## src/rtl/debounce_pkg.sv

```systemverilog
// Shared types and defaults for the push-button debouncer.
// The state encoding lets db and busy fall straight out of the state bits.
package debounce_pkg;

   localparam int DB_STABLE_CYCLES_DEFAULT = 1_000_000;
   localparam int DB_SYNC_STAGES_DEFAULT   = 2;

   typedef enum logic [1:0] {
      ZERO  = 2'b00,
      WAIT1 = 2'b01,
      ONE   = 2'b11,
      WAIT0 = 2'b10
   } db_state_t;

   function automatic logic state_db(input db_state_t st);
      logic r;
      r = 1'b0;
      unique case (st)
         ONE, WAIT0:  r = 1'b1;
         ZERO, WAIT1: r = 1'b0;
      endcase
      return r;
   endfunction

   function automatic logic state_busy(input db_state_t st);
      logic r;
      r = 1'b0;
      unique case (st)
         WAIT1, WAIT0: r = 1'b1;
         ZERO, ONE:    r = 1'b0;
      endcase
      return r;
   endfunction

endpackage

```

## src/rtl/debounce_if.sv

```systemverilog
// Raw button in, debounced level and qualification flag out.
// master drives the button; slave is the debouncer.
interface debounce_if;

   logic btn_in;
   logic db;
   logic busy;

   modport master (
      output btn_in,
      input  db,
      input  busy
   );

   modport slave (
      input  btn_in,
      output db,
      output busy
   );

endinterface

```

## src/rtl/debounce_sync_ff.sv

```systemverilog
// N-stage metastability synchronizer, async active-low reset to 0.
// Reused for the UART rx line.
module sync_ff #(
   parameter int N = 2
) (
   input  logic clk,
   input  logic rst_n,
   input  logic d,
   output logic q
);

   logic [N-1:0] r;

   always_ff @(posedge clk or negedge rst_n) begin
      if (!rst_n) begin
         r <= '0;
      end else begin
         r <= {r[N-2:0], d};
      end
   end

   assign q = r[N-1];

endmodule

```

## src/rtl/debounce.sv

```systemverilog
// Debouncer: synchronizer, 4-state qualify FSM and stability down-counter.
// db/busy decode from the state register only, so they never glitch.
module debounce
   import debounce_pkg::*;
#(
   parameter int STABLE_CYCLES = DB_STABLE_CYCLES_DEFAULT,
   parameter int SYNC_STAGES   = DB_SYNC_STAGES_DEFAULT
) (
   input  logic       clk,
   input  logic       rst_n,
   debounce_if.slave  bus
);

   localparam int CW = $clog2(STABLE_CYCLES);
   localparam logic [CW-1:0] LOAD = CW'(STABLE_CYCLES - 1);

   logic          s;
   db_state_t     state;
   db_state_t     state_nx;
   logic [CW-1:0] cnt;
   logic [CW-1:0] cnt_nx;
   logic          cnt_zero;

   sync_ff #(
      .N(SYNC_STAGES)
   ) u_sync (
      .clk  (clk),
      .rst_n(rst_n),
      .d    (bus.btn_in),
      .q    (s)
   );

   assign cnt_zero = (cnt == '0);

   always_ff @(posedge clk or negedge rst_n) begin
      if (!rst_n) begin
         state <= ZERO;
         cnt   <= '0;
      end else begin
         state <= state_nx;
         cnt   <= cnt_nx;
      end
   end

   // A bounce during WAIT drops back to the old level; the count restarts fresh.
   always_comb begin
      state_nx = state;
      cnt_nx   = cnt;
      unique case (state)
         ZERO: begin
            if (s) begin
               state_nx = WAIT1;
               cnt_nx   = LOAD;
            end
         end
         WAIT1: begin
            if (!s) begin
               state_nx = ZERO;
               cnt_nx   = '0;
            end else if (cnt_zero) begin
               state_nx = ONE;
            end else begin
               cnt_nx = cnt - 1'b1;
            end
         end
         ONE: begin
            if (!s) begin
               state_nx = WAIT0;
               cnt_nx   = LOAD;
            end
         end
         WAIT0: begin
            if (s) begin
               state_nx = ONE;
               cnt_nx   = '0;
            end else if (cnt_zero) begin
               state_nx = ZERO;
            end else begin
               cnt_nx = cnt - 1'b1;
            end
         end
      endcase
   end

   assign bus.db   = state_db(state);
   assign bus.busy = state_busy(state);

endmodule

```

## src/flat_wrapper.sv

```systemverilog
// flat-port wrapper written by rule: the top's interface ports become plain ports
module debounce_flat import debounce_pkg::*;
#(
   parameter int STABLE_CYCLES = DB_STABLE_CYCLES_DEFAULT,
   parameter int SYNC_STAGES   = DB_SYNC_STAGES_DEFAULT
)
  (clk, rst_n, bus_btn_in, bus_db, bus_busy);
  debounce_if bus_i ();
  input  logic clk;
  input  logic rst_n;
  input wire logic [$bits(bus_i.btn_in)-1:0] bus_btn_in;
  output wire logic [$bits(bus_i.db)-1:0] bus_db;
  output wire logic [$bits(bus_i.busy)-1:0] bus_busy;
  assign bus_i.btn_in = bus_btn_in;
  assign bus_db = bus_i.db;
  assign bus_busy = bus_i.busy;
  debounce #(.STABLE_CYCLES(STABLE_CYCLES), .SYNC_STAGES(SYNC_STAGES)) u_core (.clk(clk), .rst_n(rst_n), .bus(bus_i));
endmodule
```

## config.mk

```make
export PLATFORM = asap7
export DESIGN_NAME = debounce_flat
export DESIGN_NICKNAME = d
export VERILOG_FILES = /design/src/rtl/debounce_pkg.sv /design/src/rtl/debounce_if.sv /design/src/rtl/debounce_sync_ff.sv /design/src/rtl/debounce.sv /design/src/flat_wrapper.sv
export SDC_FILE = /design/constraint.sdc
export NUM_CORES = 1
export LEC_CHECK = 0
export ABC_AREA = 1
export BUFFER_PORTS_ARGS = -buffer_cell BUFx2_ASAP7_75t_R
export CELL_PAD_IN_SITES_DETAIL_PLACEMENT = 1
export CELL_PAD_IN_SITES_GLOBAL_PLACEMENT = 2
export CORE_UTILIZATION = 42
export CORNER = TC
export DETAILED_ROUTE_END_ITERATION = 7
export PLACE_DENSITY = 0.87
export SYNTH_ARGS = -nofsm -noshare
export SYNTH_HDL_FRONTEND = slang
export SYNTH_HIERARCHICAL = 1
export SYNTH_MINIMUM_KEEP_SIZE = 0
export SYNTH_SLANG_ARGS = --single-unit
```

## constraint.sdc

```tcl
# times in ps, capacitances in fF
create_clock -name clk -period 412 [get_ports clk]
set_input_delay 82.4 -clock clk [delete_from_list [all_inputs] [get_ports clk]]
set_output_delay 82.4 -clock clk [all_outputs]
set_load 3 [all_outputs]
```

; ---- Word level (Yosys, flattened, before mapping)
; Cells that the tools add are included.
[totals]
regBits = 24
in_bits = 3
output_inout_bits = 2
wordCells = 34
[classes]
addsub = 1
eq_ne = 7
muxes = 15
n_reduce_logical = 8
[ops]
columns = cell, n
row1 = 20-bit 2-to-1 mux, 5
row2 = 20-bit one-hot mux with 4 select lines, 1
row3 = 20-bit logical NOT, 1
row4 = "20-bit by 1-bit subtractor with 20-bit output, second input constant", 1
row5 = 2-bit 2-to-1 mux, 6
row6 = 2-bit one-hot mux with 4 select lines, 1
row7 = 2-bit OR reduction, 4
row8 = "3-bit by 2-bit != test with 1-bit output, second input constant", 2
row9 = "2-bit == test, second input constant", 2
row10 = "2-bit != test, second input constant", 2
row11 = 1-bit one-hot mux with 2 select lines, 2
row12 = 4-bit AND reduction, 1
row13 = "2-bit by 1-bit == test with 1-bit output, second input constant", 1
row14 = 2-bit logical NOT, 1
row15 = 2-bit AND reduction, 1

; ---- Depth between registers and ports, before layout
; Gate-level depths: netlist of the first run.
[logic_depth]
word_depth = 4
ltp_mapped = 9
mapped_depth_nobuf = 9

; ---- Cells and area by module
; The synthesis of the first run kept the hierarchy.
[modules_own_cells]
columns = mod, n_inst, cells_per_inst, area_per_inst_um2, seq_area_each_um2
row1 = debounce, 1, 166, 22.482, 8.340
row2 = sync_ff, 1, 5, 0.948, 0.758

; ---- Worst setup path before layout of the first run
; Ideal clock, no wire load.
[synth_timing]
path_kind = flip-flop to flip-flop
start = register u_core.cnt[0]
end = register u_core.cnt[0]
setup_time_ps = 27.0
arrival_ps = 274.4
required_time_ps = 385.0
setup_slack_ps = 110.6
stages_incl_launch_ff = 10
n_path_buf = 0
synth_period_minus_slack_ps = 301.4
cell_sequence = DFFASRHQNx1 NAND2x2 NOR2x2 NAND2x2 NOR2x2 NAND2x2 NAND2x2 INVx2 AOI21x1 AOI21x1
[synth_via]
elab_chain_len = 4
word_cells_on_any_way = 6
classes_between = 1 x add/sub / 4 x mux / 1 x reduce/logical
[synth_rtl]
columns = item, line
row1 = "start, declared", debounce.sv:20  ; logic [CW-1:0] cnt;
row2 = "start signal, assigned", debounce.sv:41  ; cnt <= cnt_nx;
row3 = 20-bit by 1-bit subtractor with 20-bit output or 20-bit logical NOT (tied branches), "debounce.sv:63, debounce.sv:79, debounce.sv:33"
row4 = 20-bit 2-to-1 mux *, "debounce.sv:60, debounce.sv:76"
row5 = 20-bit 2-to-1 mux (on tied branches), "debounce.sv:73, debounce.sv:57"
row6 = 20-bit one-hot mux with 4 select lines *, debounce.sv:49  ; unique case (state)
; Mark *: on every way between the ends. The rest lies on a longest branch, timed or not.
; A chain may end at the register's enable or synchronous reset.

; ---- Worst setup path in the final report of the first run
[layout_timing]
start = register u_core.state[1]
end = output port bus_busy
[layout_via]
elab_chain_len = 3
word_cells_on_any_way = 7
classes_between = 3 x eq/ne / 1 x mux / 3 x reduce/logical
[layout_rtl]
columns = item, line
row1 = "start, declared", debounce.sv:18  ; db_state_t state;
row2 = "start signal, assigned", debounce.sv:40  ; state <= state_nx;
row3 = "2-bit == test, or another cell as far along", debounce_pkg.sv:28  ; unique case (st)
row4 = 2-bit OR reduction, debounce_pkg.sv:28
row5 = 1-bit one-hot mux with 2 select lines *, debounce_pkg.sv:28
row6 = "end, declared", flat_wrapper.sv:13  ; output wire logic [$bits(bus_i.busy)-1:0] bus_busy;
; Marks and branches as above.

==> results of run 1 <==
-- synthesized netlist by cell type, drive strengths merged (2+ instances only) --
library cell  instances  share of area [%]
OAI22                 5                3.1
NOR2                 17                7.1
AOI22                 2                1.2
OAI21                11                5.5
XOR2                  4                2.7
BUF                   6                2.1
AND4                  3                1.3
INV                  23                4.6
OA21                  9                3.9
NAND3                 2                1.4
DFFASRHQN            24                 39
NAND2                24                 10
AO21                  6                2.3
XNOR2                 2                1.4
TIEHI                 2               0.37
AOI21                14                7.0
AND3                  6                2.2
AND2                  8                3.0
-- power by group --
| group | total (mW) | internal [mW] | switching (mW) |
|---|---|---|---|
| Sequential | 0.118 | 0.0877 | 0.0306 |
| Clock | 0.0278 | 0.00766 | 0.0202 |
| Combinational | 0.150 | 0.0628 | 0.0872 |
-- sequential cells by signal, summed over array words and instances (netlist names) --
name	flops
u_core/cnt	20
u_core/state	2
u_core/u_sync/r	2
-- routing by layer --
metal	GRT usage, %	share of wire (%)
M4	1.25	3.9
M6	0	0
M5	1.55	1.5
M3	13.7	55
M2	13.3	39
M7	0	0
-- layout make-up --
cell class | instances | area (um2)
tie | 24 | 1.05
clock buffer | 3 | 0.219
sequential | 24 | 9.10
timing repair buffer | 6 | 0.467
fill | 370 | 27.8
multi-input combinational | 116 | 12.7
inverter | 23 | 1.08
tap | 54 | 1.57
-- placed cells by master (no fill, tap or decap), drive strengths merged --
cell type / count
AO21: 6
XOR2: 4
AND2: 8
NAND2: 24
AND4: 3
AO32: 1
BUF: 9
OR2: 1
NAND3: 2
NOR2: 17
NOR3: 1
AND3: 6
AOI21: 14
DFFASRHQN: 24
OAI22: 5
INV: 23
AOI22: 2
TIEHI: 24
OAI21: 11
XNOR2: 2
OA21: 9
-- cells by family after synthesis --
logic type,share of synthesized area [%]
buffers and inverters,6.66
AND/OR/NAND/NOR,26.5
AO/OA/AOI/OAI,23.5
XOR/XNOR,4.11
other,0.373
flip-flops,38.8
-- stage by stage --
| stage | utilization [%] | std cells | power (mW) | hold WS (ps) |
|---|---|---|---|---|
| floorplan | - | 193 | 0.253 | 51.4 |
| global placement | 48.1 | 247 | 0.268 | 53.1 |
| detailed placement | 48.1 | 247 | 0.271 | 53.1 |
| CTS | 48.5 | 250 | 0.298 | 25.7 |
| global route | 48.5 | 250 | 0.308 | 23.7 |
| finish | 48.5 | 250 | 0.296 | 27.1 |
-- critical path, stage by stage (launching register included) --
cell	delay [ps]
DFFASRHQNx1	75
INVx1	30
AND2x2	29
NOR2x1	22
INVx1	20
BUFx2	26
-- worst max-delay path by stage --
stage | startpoint | endpoint | slack (ps) | depth (start not counted)
CTS | u_core/state[1]$_DFFE_PN0P_ | bus_busy | 74 | 5
global placement | u_core/cnt[0]$_DFFE_PN0P_ | u_core/cnt[0]$_DFFE_PN0P_ | 97 | 9
global route | u_core/state[1]$_DFFE_PN0P_ | bus_busy | 65 | 5
floorplan | u_core/cnt[0]$_DFFE_PN0P_ | u_core/cnt[0]$_DFFE_PN0P_ | 111 | 9
finish | u_core/state[1]$_DFFE_PN0P_ | bus_busy | 77 | 5
detailed placement | u_core/cnt[0]$_DFFE_PN0P_ | u_core/cnt[0]$_DFFE_PN0P_ | 91 | 9
==> flow_summary.json, run 1 <==
{
  "status": "complete, no violations",
  "syn2layout_area_growth_pct": 11.7,
  "worstPathArrival_ps": 253,
  "grt_first_pass_wirelength_um": 698,
  "cts-resized-gates": 0,
  "hold_path_depth": 1,
  "design_area_um2": 26.2,
  "drt-initial-drc-count": 14,
  "synth_seq_area_share_pct": 38.8,
  "place.gp.congestion": 0.505,
  "clkLatencyLatePin_ps": 49,
  "die_h_um": 9.47,
  "grt_pass1_vias": 1531,
  "r2r-start": "u_core/cnt[0]$_DFFE_PN0P_",
  "clock_path_buffers": 2,
  "cellLeakagePower_nw": 16.5,
  "cts_setup_buffers": 0,
  "maxCapViolCount": 0,
  "drtAntennaViolNets": 0,
  "grt-ovfl-total": 0,
  "worstSetupPathType": "flop to output port",
  "vdd_drop_max_uv": 1870,
  "fin_crit_sh_pct": 81.4,
  "layout_min_cycle_time_ps": 335,
  "finalSetupViolCount": 0,
  "cts.clk_slew.worst_paths_ps": 38,
  "routedWlPerCell_um": 1.63,
  "ctsHtreeMaxLevel": 1,
  "synth_cells": 171,
  "finalClockSkew_ps": 4.84,
  "crit_path_end_kind": "output port",
  "coreArea_um2": 53.9,
  "hp-class": "input port to flop",
  "grt_usage_pct": 6.20,
  "startpoint_type": "flop",
  "start_util_pct": 43.4,
  "reg2reg_to": "u_core/cnt[0]$_DFFE_PN0P_",
  "placed_area_um2": 26.0,
  "ios": 5,
  "routed_wl_um": 407,
  "cts_tree": "built",
  "hold_violations": 0,
  "routed-wl-m4_um": 16,
  "vias": 1481,
  "relSlewSlack_pct": 57.1,
  "rrSetupSlack_ps": 88,
  "required_ps": 330,
  "synth-main-ff-cell": "DFFASRHQNx1",
  "clockRootBuffer": "BUFx2",
  "nets": 201,
  "syn_area_um2": 23.4,
  "layout_setup_ws_ps": 76.7,
  "synth-async-reset-ratio_pct": 100,
  "tns_ps": 0,
  "power_density_nw_per_um2": 11300,
  "path_max_fanout": 5,
  "syn_area_per_cell_um2": 0.137,
  "grt_max_degree": 25,
  "clock-sinks": 24,
  "drive_gt1_share_pct": 23.5,
  "r2r_cells": 9,
  "grt_setup_unrepaired": "no",
  "slew_viol_final": 0,
  "die_width_um": 9.47,
  "hold-path-endpoint": "u_core/u_sync/r[0]$_DFF_PN0_",
  "synth_seq_cells": 24,
  "dp_slack_ps": 91.0,
  "via_per_inst": 5.92,
  "worst_pin_slew_ps": 137,
  "drt-m2-wl_um": 160,
  "io_buffer_count": 4,
  "fp-row-count": 27,
  "route.detailed.drc": 0,
  "dr.pass1.iters": 4,
  "fmax_ghz": 2.98,
  "ys_warn_count": 34,
  "ys_types": 27,
  "hpwl_um": 311,
  "holdCritStartpoint": "bus_btn_in",
  "die_area_um2": 89.6,
  "antenna_cells": 0,
  "holdBufCountCts": 0,
  "route.m3.wl_um": 224,
  "numCtsBuffers": 3
}
No activity file was read; power rests on OpenSTA's default activity.
==> inputs of run 2 (changes only) <==
CORE_UTILIZATION = 38   (was 42)
PLACE_DENSITY = 0.84   (was 0.87)
clock period = 292 ps   (was 412 ps; I/O delays follow)
==> flow_summary.json, run 2 (synthesis results as in run 1) <==
{
  "status": "complete, no violations",
  "placed_area_um2": 27.8,
  "final_cell_mix": "28 x BUFx3, 24 x DFFASRHQNx1, 24 x TIEHIx1",
  "critPathSlowestCell": "DFFASRHQNx1",
  "routed-wl-m4_um": 13,
  "cp_top_family": "flip-flops",
  "drive_gt1_share_pct": 34.7,
  "coreArea_um2": 58.8,
  "hpwl_um": 381,
  "syn2layout_area_growth_pct": 23.8,
  "routedWlPerCell_um": 1.70,
  "dp_cells": 269,
  "finalSetupViolCount": 0,
  "place.gp.congestion": 0.504,
  "grt_usage_pct": 6.28,
  "worstSetupPathType": "flop to output port",
  "route.detailed.drc": 0,
  "drtAntennaViolNets": 0,
  "clockRootBuffer": "BUFx2",
  "route.m3.wl_um": 281,
  "vdd_drop_max_uv": 3810,
  "final_cells": 281,
  "finalClockSkew_ps": 4.79,
  "startpoint_type": "flop",
  "routed_wl_um": 478,
  "ios": 5,
  "hp-class": "input port to flop",
  "r2r-start": "u_core/cnt[2]$_DFFE_PN0P_",
  "cpMostUsedCell": "INVx2",
  "crit_start": "u_core/state[1]$_DFFE_PN0P_",
  "cp.buffers_inverters": 3,
  "required_ps": 234,
  "ctsHtreeMaxLevel": 1,
  "grt-ovfl-total": 0,
  "path_max_fanout": 5,
  "holdCritStartpoint": "bus_btn_in",
  "cts.clk_slew.worst_paths_ps": 43,
  "io_buffer_count": 4,
  "crit_path_end_kind": "output port",
  "drt-m2-wl_um": 176,
  "maxCapViolCount": 0,
  "drt-initial-drc-count": 24,
  "worst_pin_slew_ps": 112,
  "design_area_um2": 29.0,
  "fmax_ghz": 3.55,
  "top_register": "u_core/cnt",
  "p_total_uw": 479,
  "slowest_delay_ps": 73,
  "largest_reg_flops": 20,
  "layout_min_cycle_time_ps": 282,
  "grt_max_degree": 25,
  "top_regs": "u_core/cnt (20), u_core/state (2), u_core/u_sync/r (2)",
  "vias": 1662,
  "fp-row-count": 28,
  "power_density_nw_per_um2": 16500,
  "start_util_pct": 39.9,
  "clock-sinks": 24,
  "die_width_um": 9.85,
  "slew_viol_final": 0,
  "antenna_cells": 0,
  "worstPathArrival_ps": 223,
  "grt_setup_unrepaired": "no",
  "fin_crit_sh_pct": 96.5,
  "die_area_um2": 97.1,
  "layout_commonest_cell": "BUFx3",
  "clkLatencyLatePin_ps": 50,
  "dr.pass1.iters": 2,
  "hold_violations": 0,
  "clock_path_buffers": 2,
  "relSlewSlack_pct": 65.1,
  "via_per_inst": 5.91,
  "hold_slack_ps": 16.6,
  "die_h_um": 9.85,
  "cts_tree": "built",
  "numCtsBuffers": 3,
  "grt_first_pass_wirelength_um": 798,
  "top_layer_used": "M5",
  "tns_ps": 0,
  "grt_pass1_vias": 1694,
  "nets": 229,
  "cellLeakagePower_nw": 21.1,
  "path_cells": "INVx2 -> AND2x2 -> NOR2x2 -> INVx2 -> BUFx2"
}
-- run 2: cell types whose count changed in the layout (fill, tap and decap cells not counted), sizes merged --
| cell | delta |
|---|---|
| BUF | +29 |
-- run 2: final timing paths --
path / to / slack [ps] / cells past startpoint
setup / recovery: bus_busy / 10 / 5
hold / removal: u_core/u_sync/r[0]$_DFF_PN0_ / 17 / 2
setup reg to reg: u_core/cnt[7]$_DFFE_PN0P_ / 10 / 8
hold reg to reg: u_core/u_sync/r[1]$_DFF_PN0_ / 51 / 1
max in group asynchronous: u_core/cnt[12]$_DFFE_PN0P_ / 247 / 1
min in group asynchronous: u_core/cnt[19]$_DFFE_PN0P_ / 17 / 1
-- run 2: repair_timing --
| item | in CTS | in global routing |
|---|---|---|
| gates resized for setup | 3 | 2 |
| pin swaps | 0 | 5 |
| setup buffers | 1 | 6 |
| endpoints found under the setup margin | 1 | 8 |
| endpoints found under the hold margin | 1 | 0 |
| hold buffers | 1 | 0 |
-- run 2: worst reg2reg max path, stage delays in order, from the launching register on --
cell	delay [ps]
DFFASRHQNx1	78
NAND2x1	31
NOR2x2	18
BUFx3	25
AND3x1	27
NAND2x1	24
NOR2x1	22
AND2x2	26
OAI22x1	14
-- run 2: final cells by class --
class / instances / area, um2
Multi-Input combinational cell: 116 / 12.7
Clock buffer: 4 / 0.394
Fill cell: 418 / 29.8
Inverter: 23 / 1.12
Tap cell: 56 / 1.63
Tie cell: 24 / 1.05
Timing Repair Buffer: 34 / 2.96
Sequential cell: 24 / 9.10
-- run 2: through the flow --
step | util [%] | setup slack (ps)
global placement | 47.2 | 13.0
CTS | 48.3 | 0.303
floorplan | - | -3.23
finish | 49.3 | 10.3
global route | 49.3 | 0.459
detailed placement | 47.2 | 5.26
-- run 2: layer usage --
metal / track usage (%) / up-vias
M4: 0.916 / 7
M2: 12.3 / 968
M7: 0 / -
M5: 1.13 / 0
M6: 0 / 0
M1: - / 637
M3: 15.5 / 50
-- run 2: power by group --
| group | switching (mW) | total [mW] | internal [mW] |
|---|---|---|---|
| combinational | 0.151 | 0.274 | 0.123 |
| sequential | 0.0282 | 0.152 | 0.124 |
| clock | 0.0310 | 0.0532 | 0.0222 |
| total | 0.210 | 0.479 | 0.269 |
==> inputs of run 3 (changes only) <==
SYNTH_HIERARCHICAL = not set   (was 1)
SYNTH_MINIMUM_KEEP_SIZE = not set   (was 0)
==> flow_summary.json, run 3 <==
{
  "required_ps": 326,
  "top_regs": "u_core.cnt (20), u_core.state (2), u_core.u_sync.r (2)",
  "grt_pass1_vias": 1709,
  "relSlewSlack_pct": 66.8,
  "synth_cells": 174,
  "clockRootBuffer": "BUFx2",
  "vdd_drop_max_uv": 1830,
  "hpwl_um": 371,
  "via_per_inst": 5.68,
  "synth_seq_area_share_pct": 38.5,
  "syn_area_per_cell_um2": 0.136,
  "die_h_um": 9.88,
  "routedWlPerCell_um": 1.67,
  "ctsHtreeMaxLevel": 1,
  "ios": 5,
  "synth-async-reset-ratio_pct": 100,
  "nets": 244,
  "drt-initial-drc-count": 34,
  "routed-wl-m4_um": 19,
  "status": "complete, no violations",
  "dp_cells": 272,
  "finalClockSkew_ps": 5.43,
  "place.gp.congestion": 0.532,
  "ys_warn_count": 1,
  "p_total_uw": 216,
  "drt-m2-wl_um": 203,
  "slew_viol_final": 0,
  "final_cells": 296,
  "synth.top_cells.by_count": "24 x DFFASRHQNx1, 23 x NOR2x1, 21 x NAND2x1, 19 x INVx1",
  "cp.buffers_inverters": 0,
  "ys_types": 23,
  "power_density_nw_per_um2": 7110,
  "post-route-util_pct": 51.2,
  "tns_ps": 0,
  "drive_gt1_share_pct": 35.4,
  "die_area_um2": 97.7,
  "route.m3.wl_um": 262,
  "numCtsBuffers": 3,
  "maxCapViolCount": 0,
  "grt_usage_pct": 6.47,
  "syn_area_um2": 23.6,
  "fmax_ghz": 3.53,
  "grt_max_degree": 25,
  "layout_commonest_cell": "BUFx3",
  "synth_area_leaders": "DFFASRHQNx1 39%, NOR2x1 8.5%, AOI21x1 7.9%",
  "crit_path_end_kind": "flop",
  "cellLeakagePower_nw": 22.1,
  "final_cell_mix": "33 x BUFx3, 24 x DFFASRHQNx1, 24 x TIEHIx1",
  "syn2layout_area_growth_pct": 28.4,
  "startpoint_type": "flop",
  "synth-main-ff-cell": "DFFASRHQNx1",
  "path_cells": "NAND2x2 -> NOR2x2 -> NAND2x2 -> NOR3x1 -> NAND2x1 -> NAND2x1 -> AND2x2 -> NOR2x1",
  "start_util_pct": 39.9,
  "layout_setup_ws_ps": 8.95,
  "synth_top_area_share_pct": 38.5,
  "finalSetupViolCount": 0,
  "grt-ovfl-total": 0,
  "hold_violations": 0,
  "route.detailed.drc": 0,
  "fp-row-count": 28,
  "worstPathArrival_ps": 317,
  "drtAntennaViolNets": 0,
  "clock-sinks": 24,
  "worstSetupPathType": "flop to flop",
  "vias": 1682,
  "cts_tree": "built",
  "path_max_fanout": 4,
  "routed_wl_um": 493,
  "synth_seq_cells": 24,
  "worst_pin_slew_ps": 106,
  "cp_top_family": "simple AND/OR/NAND/NOR gates",
  "layout_min_cycle_time_ps": 283,
  "synth.largest_area_cell": "DFFASRHQNx1",
  "clkLatencyLatePin_ps": 51,
  "die_width_um": 9.88,
  "top_register": "u_core.cnt",
  "largest_reg_flops": 20,
  "coreArea_um2": 59.2,
  "grt_first_pass_wirelength_um": 808,
  "clock_path_buffers": 2,
  "dr.pass1.iters": 3,
  "fillCellCount": 424,
  "dp_slack_ps": -4.92,
  "cts.clk_slew.worst_paths_ps": 44,
  "synth.most_common_cell": "DFFASRHQNx1",
  "fin_crit_sh_pct": 96.9,
  "slowest_delay_ps": 78,
  "antenna_cells": 0,
  "hp-class": "input port to async pin",
  "io_buffer_count": 4,
  "critPathSlowestCell": "DFFASRHQNx1"
}
-- run 3: cell types whose count changed in the layout (fill, tap and decap cells not counted), sizes merged, moves of 2 or more --
cell	before	now
AND3	6	2
OAI21	11	16
AOI21	14	16
NOR2	17	26
AND2	8	12
OAI22	5	0
BUF	38	44
NOR3	1	3
XNOR2	2	0
-- run 3: worst register-to-register path, stage by stage, from the launching register on --
cell         delay [ps]
DFFASRHQNx1          78
NAND2x2              28
NOR2x2               20
NAND2x2              24
NOR3x1               31
NAND2x1              32
NAND2x1              18
AND2x2               24
NOR2x1               11
-- run 3: metal layers --
metal	track usage [%]	part of all wire [%]	vias up
M1	-	-	665
M2	14.6	41	968
M3	14.1	53	39
M4	0.909	3.9	10
M5	1.42	1.2	0
M6	0	0	0
M7	0	0	-
-- run 3: final timing paths --
path	start	cells after the start	slack (ps)	end
max	u_core.cnt[1]$_DFFE_PN0P_	8	9	u_core.cnt[13]$_DFFE_PN0P_
min	rst_n	1	15	u_core.cnt[8]$_DFFE_PN0P_
max reg2reg	u_core.cnt[1]$_DFFE_PN0P_	8	9	u_core.cnt[13]$_DFFE_PN0P_
min reg2reg	u_core.u_sync.r[0]$_DFF_PN0_	1	45	u_core.u_sync.r[1]$_DFF_PN0_
max in group asynchronous	rst_n	1	249	u_core.cnt[18]$_DFFE_PN0P_
min in group clk	bus_btn_in	2	17	u_core.u_sync.r[0]$_DFF_PN0_
-- run 3: cell type report --
class,count,area [um2],share of cell area (%)
timing repair buffer,40,3.62,11.9
tap,56,1.63,5.38
clock buffer,4,0.394,1.30
inverter,23,1.14,3.75
multi-input combinational,125,13.4,44.2
sequential,24,9.10,30.0
tie,24,1.05,3.46
-- run 3: logic make-up (layout without fill, tap and decap cells) --
kind of cell	Yosys count	in the layout	synth area share [%]
compound gates	48	48	22.7
xor+xnor	5	5	3.40
buf+inv	24	67	5.06
flops	24	24	38.5
other cells	1	24	0.185
simple gates	72	72	30.1
-- run 3: where the power goes --
part / switching (mW) / leakage [nW] / internal (mW)
clock: 0.0306 / 0.443 / 0.0222
combinational: 0.0446 / 17.7 / 0.0340
sequential: 0.00679 / 3.96 / 0.0774
total: 0.0820 / 22.1 / 0.134
-- run 3: metrics by stage --
step | area [um2] | hold WS (ps)
after detailed placement | 27.9 | 48.2
after floorplan | 24.6 | 37.2
after global routing | 30.3 | 14.7
after global placement | 27.9 | 47.2
after CTS | 29.2 | 16.6
final | 30.3 | 15.3
-- run 3: repair_timing --
action                                  4_1_cts  5_1_grt
endpoints found under the setup margin        7        9
setup buffers                                 9       10
gates resized for setup                       0        5
hold endpoints to repair                      1        0
pin swaps                                     2        5
gates cloned                                  0        0
hold buffers                                  1        0
